<file path="config.mk">
export PLATFORM = ihp-sg13g2
export DESIGN_NAME = pipeline_buffer
export DESIGN_NICKNAME = d
export VERILOG_FILES = /design/src/rtl/pipeline_buffer.sv
export SDC_FILE = /design/constraint.sdc
export NUM_CORES = 1
export LEC_CHECK = 0
export ABC_AREA = 1
export BUFFER_PORTS_ARGS = -buffer_cell sg13g2_buf_4
export CORE_ASPECT_RATIO = 0.7
export CORE_MARGIN = 20
export CORE_UTILIZATION = 63
export CTS_CLUSTER_SIZE = 8
export DETAILED_ROUTE_END_ITERATION = 6
export GPL_ROUTABILITY_DRIVEN = 0
export PLACE_DENSITY = 0.95
export SYNTH_ARGS = -nofsm -noshare
export SYNTH_HDL_FRONTEND = slang
export SYNTH_SLANG_ARGS = --single-unit
</file>
<file path="constraint.sdc">
create_clock -name clk -period 1.5 [get_ports clk]
set_clock_uncertainty 0.1 [all_clocks]
set_input_delay 0.15 -clock clk [delete_from_list [all_inputs] [get_ports clk]]
set_output_delay 0.15 -clock clk [all_outputs]
set_load 0.01 [all_outputs]
</file>
<file path="src/rtl/pipeline_buffer.sv">
// Circular pipeline buffer between a producing and a consuming stage.
// Optional same-cycle bypass when empty: define PIPE_BUFFER_BYPASS_EN.
module pipeline_buffer #(
  parameter int DATA_WIDTH = 32,
  parameter int DEPTH      = 4,
  localparam int CNT_WIDTH = $clog2(DEPTH) + 1
) (
  input  logic                  clk,
  input  logic                  rst,
  input  logic                  flush,
  input  logic                  stall_current_stage,
  input  logic                  stall_next_stage,
  input  logic [DATA_WIDTH-1:0] data_in,
  output logic [DATA_WIDTH-1:0] data_out,
  output logic                  out_valid,
  output logic                  full,
  output logic                  empty,
  output logic [CNT_WIDTH-1:0]  count
);

  localparam int PW = $clog2(DEPTH);

  logic [DATA_WIDTH-1:0] mem_q [DEPTH];
  logic [PW-1:0]         wp_q, wp_d;
  logic [PW-1:0]         rp_q, rp_d;
  logic [CNT_WIDTH-1:0]  cnt_q, cnt_d;

  logic push;
  logic byp;
  logic wr;
  logic rd;

  assign full  = (cnt_q == CNT_WIDTH'(DEPTH));
  assign empty = (cnt_q == '0);
  assign count = cnt_q;

  assign push = !stall_current_stage && !full && !flush;

`ifdef PIPE_BUFFER_BYPASS_EN
  assign byp = empty && push && !stall_next_stage;
`else
  assign byp = 1'b0;
`endif

  // A bypassed word is consumed directly and never occupies an entry.
  assign wr = push && !byp;
  assign rd = !empty && !stall_next_stage && !flush;

  assign out_valid = !empty || byp;

  always_comb begin
    data_out = '0;
    if (byp)
      data_out = data_in;
    else if (!empty)
      data_out = mem_q[rp_q];
  end

  always_comb begin
    wp_d  = wp_q;
    rp_d  = rp_q;
    cnt_d = cnt_q;
    if (flush) begin
      wp_d  = '0;
      rp_d  = '0;
      cnt_d = '0;
    end else begin
      if (wr)
        wp_d = wp_q + 1'b1;
      if (rd)
        rp_d = rp_q + 1'b1;
      unique case ({wr, rd})
        2'b10:   cnt_d = cnt_q + 1'b1;
        2'b01:   cnt_d = cnt_q - 1'b1;
        default: cnt_d = cnt_q;
      endcase
    end
  end

  always_ff @(posedge clk or negedge rst) begin
    if (!rst) begin
      wp_q  <= '0;
      rp_q  <= '0;
      cnt_q <= '0;
    end else begin
      wp_q  <= wp_d;
      rp_q  <= rp_d;
      cnt_q <= cnt_d;
    end
  end

  // Storage needs no reset: occupancy alone decides what is visible.
  always_ff @(posedge clk) begin
    if (wr)
      mem_q[wp_q] <= data_in;
  end

endmodule
</file>
==> impl_metrics.csv, run 1 <==
group,metric,value,unit
run_status,status,"complete, but fails checks",
run_status,failed_checks,"max-fanout violations, negative setup slack",
critical_path,r2r_cells,8,
finish,finalNonFillerCells,1091,
finish,drive_above_1_share,21.7,%
critical_path,required,1.25,ns
critical_path,critPathKind,"reg -> out",
timing,drv_slew,0,
cts,root_buffer,"buf_8",
global_route,antenna_found_initial,0,
hold_path,worstHoldStart,"stall_next_stage",
logic_synthesis,synth_area_leaders,"dfrbpq_1, o21ai_1, a21oi_1, nand2_1, buf_8",
timing,slew_headroom,89.2,%
logic_synthesis,syn_inst,753,
critical_path,cpPeakStageDelay,0.24,ns
timing,fin_crit,1.64,ns
detailed_routing,wl_metal3,15.1,mm
global_route,overflow,0,
finish,area_delta_synth_final,39.8,%
cts,cts_tree,"built",
floorplanning,initial_utilization,66.8,%
timing,fin_crit_sh,109,%
finish,final_util,93.4,%
cts,clk_path_buf_depth,3,
pwr,powerDensity,959,nW/um2
pwr,p_leak,284,nW
timing,fanout_violations,1,
critical_path,crit_chain,"inv_8, buf_8, buf_2, nand2b_1, nand3_1, a21oi_2, buf_4",
cts,cts_made_buffers,49,
timing,finalSetupTns,-1.16,ns
critical_path,timing.rr.start,"count[0]$_DFFE_PN0P_",
hold_path,min_to,"rp_q[0]$_DFFE_PN0P_",
critical_path,end_kind,"primary output",
logic_synthesis,synth_cell_types,21,
logic_synthesis,avgSynthCellArea,16.1,um2
detailed_routing,firstDrtPassIters,6,
finish,diodes,0,
global_route,track_usage,14.3,%
logic_synthesis,yosys_warnings,1,
detailed_routing,wl_metal4,7.72,mm
logic_synthesis,synth_top_area_share,54.5,%
floorplanning,core-area,18200,um2
detailed_routing,vias_per_cell,7.11,
floorplanning,io_pins,75,
floorplanning,dieArea,32100,um2
detailed_routing,drt-metal2-wl,17.6,mm
pwr,totalPowerFinal,16.3,mW
critical_path,cp_max_fo,8,
placement,port_buffers,74,
hold_path,holdPathStages,6,
logic_synthesis,ys_seq_elements,135,
detailed_routing,routedWlPerCell,37.3,um
logic_synthesis,ys_seq_area_share,54.5,%
pwr,ir_drop,11.7,mV
critical_path,startpoint_type,"flip-flop",
timing,setup_viol,35,
critical_path,worstPathArrival,1.39,ns
timing,finalHoldViolations,0,
timing,timing.final.ws_setup,-0.136,ns
critical_path,regToRegSetupSlack,-0.10,ns
floorplanning,die_w,206,um
global_route,grt_max_degree,17,
global_route,grt_pass1_wl,51.5,mm
finish,nets,1123,
placement,dp_cells,994,
floorplanning,tap_cells,0,
cts,htree_levels,5,
floorplanning,die_h,156,um
timing,tightest_slew,0.271,ns
timing,rsz0062_at_grt,"true",
detailed_routing,first_iter_violations,1047,
logic_synthesis,synth_area,12100,um2
floorplanning,rows,29,
logic_synthesis,yosysTopAreaCell,"dfrbpq_1",
placement,hpwl,17.8,mm
hold_path,min_path_type,"in -> reg",
logic_synthesis,ys.flop_type,"dfrbpq_1",
critical_path,cp_slowest_cell,"dfrbpq_2",
flow_run,cap_violations,0,
detailed_routing,drc_errors,0,
critical_path,rr_endpoint,"mem_q[3][19]$_DFFE_PP_",
cts,cts.sinks,135,
detailed_routing,wl,40.7,mm
detailed_routing,vias,7755,
global_route,grt_pass1_vias,6877,
cts,clk_latency,0.37,ns
detailed_routing,ant_nets,0,
cts,clk_pin_slew_worst_paths,0.02,ns
timing,timing.fmax,611,MHz
-- registers in the layout (all words and copies together) (netlist names) --
signal / count
mem_q: 128
count: 3
rp_q: 2
wp_q: 2
-- power breakdown --
group | switching [mW] | total (mW) | internal (mW)
Combinational | 2.54 | 4.66 | 2.11
Clock | 1.52 | 4.70 | 3.18
Sequential | 0.559 | 6.90 | 6.34
Total | 4.62 | 16.3 | 11.6
-- kinds of logic (layout without fill, tap and decap cells) --
family	Yosys count	in the layout	synth area share [%]
AOI/OAI and AO/OA	232	232	17.4
xor gates and xnor gates	1	1	0.120
other	1	128	0.0599
DFF	135	135	54.5
buffers and inverters	129	340	10.6
and+or+nand+nor	255	255	17.3
-- routing by layer --
| metal | track usage [%] | vias up | part of all wire, % |
|---|---|---|---|
| Metal5 | 0.0327 | - | 0.76 |
| Metal4 | 2.65 | 63 | 19 |
| Metal3 | 20.1 | 985 | 37 |
| Metal2 | 37.0 | 3587 | 43 |
| Metal1 | - | 3120 | - |
-- how the worst max path moves through the flow --
stage	depth (start not counted)	start	slack (ns)	endpoint
4_1_cts	7	rp_q[0]$_DFFE_PN0P_	0.00002	data_out[11]
5_1_grt	7	rp_q[0]$_DFFE_PN0P_	-0.21	data_out[6]
6_report	7	rp_q[0]$_DFFE_PN0P_	-0.14	data_out[6]
2_1_floorplan	8	count[0]$_DFFE_PN0P_	0.44	mem_q[0][10]$_DFFE_PP_
3_5_place_dp	8	count[0]$_DFFE_PN0P_	0.16	mem_q[3][12]$_DFFE_PP_
3_3_place_gp	7	rp_q[0]$_DFFE_PN0P_	0.23	data_out[16]
-- metrics by stage --
stage	hold WS (ns)	setup slack (ns)	instance area, um2
floorplan	0.109	0.443	13000
global route	0.0182	-0.213	17000
finish	0.00450	-0.136	17000
detailed placement	0.179	0.160	14000
global placement	0.175	0.226	14000
CTS	0.000722	0.0000158	16300
-- layout by cell type (no fill, tap or decap), drive strengths merged --
master and instances:
dfrbpq 135, inv 84, nand3 38, xnor2 1, tiehi 128, nor2 37
nor2b 1, nor3 3, dlygate4sd3 34, a21oi 100, o21ai 132, buf 222
nand2 110, nand2b 66
-- what timing repair did --
item,CTS,global route
endpoints found under the hold margin,142,0
resized for setup,47,88
setup endpoints to repair,32,43
setup buffers,1,6
hold buffers,34,0
pin swaps,7,35
-- worst max-delay path, delay by kind of cell (launching register included) --
| kind | cells | cell delay, ns |
|---|---|---|
| buffers and inverters | 4 | 0.41 |
| AO/OA/AOI/OAI | 1 | 0.15 |
| flip-flops | 1 | 0.24 |
| AND/OR/NAND/NOR | 2 | 0.22 |
-- synthesized netlist by cell type (6+ instances only) --
cell      instances
a21oi_1         100
buf_8            28
buf_1            18
dfrbpq_1        135
inv_1            72
nand2_1         104
nor2_1           34
nand2b_1         66
nand3_1          38
o21ai_1         132
nand2_2           6
-- final cells by class --
type	count	area, um2
Sequential cell	135	6620
Multi-Input combinational cell	488	4450
Timing Repair Buffer	207	2970
Clock buffer	49	1500
Fill cell	342	1200
Tie cell	128	929
Inverter	77	446
Clock inverter	7	38.1
Note: power is estimated with default switching activity, not from simulation.
==> run 2: changes to the inputs <==
- ABC_AREA: 1 -> default
- CORE_UTILIZATION: 63 -> 62
==> impl_metrics.csv, run 2 <==
group,metric,value,unit
critical_path,r2r_cells,6,
detailed_routing,ant_nets,0,
hold_path,holdPathStages,1,
run_status,status,"complete, but fails checks",
pwr,powerDensity,822,nW/um2
pwr,pwr-share-seq,51.2,%
timing,fin_crit_sh,103,%
detailed_routing,first_iter_violations,423,
critical_path,worstPathArrival,1.30,ns
logic_synthesis,yosysTopAreaCell,"dfrbpq_1",
finish,largest_register_ffs,128,
cts,clk_latency,0.37,ns
finish,regMostFlops,"mem_q",
global_route,antenna_found_initial,0,
logic_synthesis,yosys_warnings,1,
finish,final_common_cell,"dfrbpq_1",
detailed_routing,drc_errors,0,
cts,htree_levels,5,
critical_path,startpoint_type,"flip-flop",
timing,tightest_slew,0.324,ns
logic_synthesis,ys_seq_elements,135,
critical_path,cp_max_fo,8,
logic_synthesis,ys_seq_area_share,58.2,%
logic_synthesis,synth_top_area_share,58.2,%
pwr,p_sw,2.53,mW
logic_synthesis,ys_top_cells_by_count,"dfrbpq_1, mux2_1, nor2b_1",
timing,rsz0062_at_grt,"true",
hold_path,min_path_type,"reg -> reg",
pwr,ir_drop,15.7,mV
timing,finalHoldViolations,0,
timing,drv_slew,0,
timing,fin_crit,1.55,ns
logic_synthesis,synth.most_common_cell,"dfrbpq_1",
detailed_routing,vias,4813,
placement,dpl_cell_area,13300,um2
pwr,combPwrFrac,12.9,%
global_route,grt_pass1_vias,4887,
cts,clk_path_buf_depth,3,
timing,timing.fmax,646,MHz
timing,finalSetupTns,-0.105,ns
run_status,failed_checks,"max-fanout violations, negative setup slack",
floorplanning,die_h,153,um
detailed_routing,firstDrtPassIters,4,
hold_path,worstHoldStart,"mem_q[1][1]$_DFFE_PP_",
logic_synthesis,synth_area,11400,um2
pwr,internal-power,10.4,mW
finish,diodes,0,
global_route,grt_pass1_wl,39.7,mm
finish,area_delta_synth_final,38.3,%
hold_path,min_to,"mem_q[1][1]$_DFFE_PP_",
timing,fanout_violations,1,
cts,cts_tree,"built",
critical_path,timing.rr.start,"count[0]$_DFFE_PN0P_",
detailed_routing,routedWlPerCell,41.8,um
floorplanning,tap_cells,0,
pwr,clockPowerShare,35.9,%
global_route,track_usage,11.6,%
finish,fin_area,15700,um2
critical_path,required,1.25,ns
critical_path,regToRegSetupSlack,-0.03,ns
logic_synthesis,syn_inst,408,
floorplanning,core-area,17700,um2
detailed_routing,wl,29.9,mm
floorplanning,initial_utilization,64.3,%
placement,dp_slack,0.128,ns
placement,dp_cells,616,
cts,cts.sinks,135,
cts,root_buffer,"buf_8",
placement,hpwl,14.7,mm
finish,nets,747,
flow_run,cap_violations,0,
logic_synthesis,synth_cell_types,25,
cts,cts_made_buffers,49,
floorplanning,rows,29,
global_route,overflow,0,
floorplanning,die_w,202,um
critical_path,end_kind,"primary output",
finish,drive_above_1_share,23.6,%
cts,clk_pin_slew_worst_paths,0.02,ns
floorplanning,dieArea,30900,um2
pwr,switching_share,19.6,%
finish,layout_common_cells,"dfrbpq_1, mux2_1, tiehi",
logic_synthesis,avgSynthCellArea,27.9,um2
finish,finalNonFillerCells,715,
pwr,p_leak,313,nW
finish,final_util,88.9,%
placement,port_buffers,74,
logic_synthesis,ys.flop_type,"dfrbpq_1",
critical_path,rr_endpoint,"mem_q[3][16]$_DFFE_PP_",
logic_synthesis,synth_area_leaders,"dfrbpq_1, mux2_1, mux4_1, nor2b_1, buf_8",
critical_path,critPathKind,"reg -> out",
floorplanning,io_pins,75,
timing,timing.final.ws_setup,-0.0484,ns
detailed_routing,vias_per_cell,6.73,
timing,setup_viol,5,
timing,slew_headroom,87.1,%
global_route,grt_max_degree,17,
[run 2: changes by cell type after synthesis, sizes merged, moves of 33 or more]
cell,change
a21oi,-96
o21ai,-129
inv,-71
nand2b,-66
mux2,+129
nand2,-107
nor2b,+33
nand3,-38
[run 2: area by class of cell]
type | instances | area (um2)
clock buffer | 49 | 1500
timing repair buffer | 158 | 2330
sequential | 135 | 6620
clock inverter | 7 | 38.1
tie | 128 | 929
inverter | 6 | 32.7
multi-input combinational | 232 | 4270
fill | 376 | 1960
[run 2: critical path, cell delays in order (launching register included)]
cell	delay [ns]
dfrbpq_2	0.21
buf_8	0.10
buf_16	0.09
mux4_1	0.22
nor2b_1	0.16
buf_4	0.15
[run 2: kinds of logic after synthesis]
group | share of synthesized area (%)
other cells | 0.0638
mux | 31.3
buf+inv | 4.48
simple gates | 4.85
compound gates | 0.734
flops | 58.2
xor+xnor | 0.383
[run 2: metrics by stage]
step                      hold WS, ns  power, mW
after global placement          0.208       7.81
after detailed placement        0.209       7.91
after CTS                       0.217       12.6
after floorplan                 0.147       7.43
final                           0.218       12.9
after global routing            0.226       13.2
[run 2: worst max-delay path by stage]
stage                     cells after the start            startpoint  slack, ns                endpoint
final                                         5   rp_q[0]$_DFFE_PN0P_      -0.05            data_out[11]
after global routing                          5   rp_q[0]$_DFFE_PN0P_      -0.08            data_out[11]
after CTS                                     4   rp_q[1]$_DFFE_PN0P_      0.001             data_out[2]
after detailed placement                      6  count[0]$_DFFE_PN0P_       0.13  mem_q[2][13]$_DFFE_PP_
after global placement                        6  count[0]$_DFFE_PN0P_       0.20  mem_q[2][22]$_DFFE_PP_
after floorplan                               7  count[0]$_DFFE_PN0P_       0.36  mem_q[0][10]$_DFFE_PP_
[run 2: routing by layer]
layer / GRT usage [%] / up-vias / wire length (um)
Metal1: - / 2103 / -
Metal2: 30.8 / 2438 / 15800
Metal3: 17.0 / 270 / 12300
Metal4: 0.317 / 2 / 1780
Metal5: 0 / - / 5
[run 2: power groups by stage]
stage                     Clock (mW)  Combinational [mW]  Sequential [mW]
after floorplan                    0                1.04             6.39
after global placement             0                1.33             6.48
after detailed placement           0                1.37             6.54
after CTS                       4.52                1.50             6.55
after global routing            4.78                1.75             6.66
final                           4.64                1.67             6.62
[run 2: repair_timing]
action / CTS / global route
gates resized for setup: 18 / 22
setup endpoints to repair: 33 / 91
hold endpoints to repair: 141 / 0
hold buffers: 36 / 0
pin swaps: 0 / 3
setup buffers: 0 / 7
==> run 3: changes to the inputs <==
- CELL_PAD_IN_SITES_DETAIL_PLACEMENT: default -> 2
- CELL_PAD_IN_SITES_GLOBAL_PLACEMENT: default -> 2
- CORE_UTILIZATION: 62 -> 48
- HOLD_SLACK_MARGIN: default -> 0.08
==> impl_metrics.csv, run 3 (same netlist as run 2, synthesis figures left out) <==
group,metric,value,unit
cts,root_buffer,"buf_8",
critical_path,timing.rr.start,"wp_q[0]$_DFFE_PN0P_",
detailed_routing,wl_metal3,14.9,mm
timing,finalSetupTns,-0.778,ns
pwr,totalPowerFinal,13.3,mW
finish,nets,750,
detailed_routing,wl,38.3,mm
critical_path,r2r_cells,6,
finish,largest_register_ffs,128,
detailed_routing,firstDrtPassIters,4,
critical_path,end_kind,"flip-flop",
timing,whs,0.175,ns
finish,final_common_cell,"dfrbpq_1",
timing,rsz0062_at_grt,"true",
timing,drv_slew,0,
critical_path,required,1.65,ns
critical_path,cp_max_fo,8,
critical_path,critPathKind,"reg -> reg",
cts,clk_path_buf_depth,3,
global_route,grt_pass1_vias,5287,
critical_path,regToRegSetupSlack,-0.06,ns
global_route,overflow,0,
placement,dp_cells,618,
hold_path,holdPathStages,5,
critical_path,rr_endpoint,"mem_q[1][27]$_DFFE_PP_",
timing,setup_viol,28,
finish,regMostFlops,"mem_q",
timing,finalHoldViolations,0,
finish,area_delta_synth_final,39.9,%
cts,clk_latency,0.38,ns
finish,fin_area,15900,um2
hold_path,min_path_type,"in -> reg",
global_route,grt_max_degree,17,
timing,fin_crit,1.56,ns
critical_path,startpoint_type,"flip-flop",
cts,cts_tree,"built",
timing,tightest_slew,0.365,ns
timing,fanout_violations,1,
finish,fillers,1022,
cts,cts_made_buffers,49,
global_route,track_usage,12.5,%
floorplanning,initial_utilization,49.7,%
pwr,ir_drop,14.3,mV
detailed_routing,ant_nets,0,
floorplanning,io_pins,75,
hold_path,min_to,"wp_q[1]$_DFFE_PN0P_",
floorplanning,rows,33,
detailed_routing,wl_metal4,1.47,mm
detailed_routing,drc_errors,0,
timing,fin_crit_sh,104,%
cts,cts.sinks,135,
flow_run,cap_violations,0,
pwr,powerDensity,836,nW/um2
timing,timing.final.ws_setup,-0.0622,ns
placement,port_buffers,74,
global_route,grt_pass1_wl,50.4,mm
detailed_routing,drt-metal2-wl,22.0,mm
placement,hpwl,18.3,mm
timing,slew_headroom,85.4,%
run_status,status,"complete, but fails checks",
pwr,p_leak,593,nW
cts,htree_levels,5,
placement,dp_slack,0.0502,ns
floorplanning,die_h,169,um
finish,finalNonFillerCells,718,
run_status,failed_checks,"max-fanout violations, negative setup slack",
floorplanning,die_w,224,um
timing,timing.fmax,640,MHz
critical_path,worstPathArrival,1.71,ns
finish,drive_above_1_share,27.4,%
finish,final_util,69.5,%
cts,clk_pin_slew_worst_paths,0.03,ns
hold_path,worstHoldStart,"flush",
detailed_routing,routedWlPerCell,53.4,um
detailed_routing,vias,4959,
finish,layout_common_cells,"dfrbpq_1, mux2_1, tiehi",
detailed_routing,vias_per_cell,6.91,
global_route,antenna_found_initial,0,
placement,dpl_cell_area,13400,um2
floorplanning,core-area,22900,um2
detailed_routing,first_iter_violations,431,
finish,diodes,0,
floorplanning,dieArea,37800,um2
floorplanning,tap_cells,0,
## run 3: final cells by class
class	instances	area, um2	share of cell area [%]
Multi-Input combinational cell	232	4350	27.3
Timing Repair Buffer	161	2430	15.3
Inverter	6	32.7	0.205
Sequential cell	135	6620	41.6
Clock buffer	49	1500	9.46
Clock inverter	7	38.1	0.240
Tie cell	128	929	5.84
## run 3: metal layers
layer,track usage [%],vias to the layer above,part of all wire [%]
Metal5,0,-,0.042
Metal1,-,2112,-
Metal3,17.2,184,39
Metal2,34.6,2661,57
Metal4,0.460,2,3.8
## run 3: how the worst max path moves through the flow
stage                                         to  depth (start not counted)  slack, ns            startpoint
after global placement    mem_q[3][18]$_DFFE_PP_                          7       0.15                 flush
after detailed placement  mem_q[3][12]$_DFFE_PP_                          6       0.05  count[0]$_DFFE_PN0P_
final                     mem_q[1][27]$_DFFE_PP_                          6      -0.06   wp_q[0]$_DFFE_PN0P_
after CTS                           data_out[18]                          5      -0.01   rp_q[0]$_DFFE_PN0P_
after floorplan           mem_q[0][10]$_DFFE_PP_                          7       0.36  count[0]$_DFFE_PN0P_
after global routing      mem_q[1][13]$_DFFE_PP_                          6      -0.15   wp_q[0]$_DFFE_PN0P_
## run 3: report_power, final
group	internal [mW]	total, mW	switching [mW]
Clock	3.18	4.77	1.59
Sequential	6.15	6.68	0.523
Combinational	1.13	1.85	0.722
## run 3: timing repair
action,4_1_cts,5_1_grt
setup buffers,2,5
pin swaps,1,2
cloned,0,0
hold endpoints to repair,141,0
setup endpoints to repair,64,80
hold buffers,37,0
gates resized for setup,30,36
## run 3: worst max-delay path, cell delays in order, from the launching register on
cell      delay, ns
dfrbpq_1       0.27
inv_1          0.11
nor3_1         0.20
nand2_1        0.16
buf_2          0.18
buf_2          0.21
mux2_1         0.20
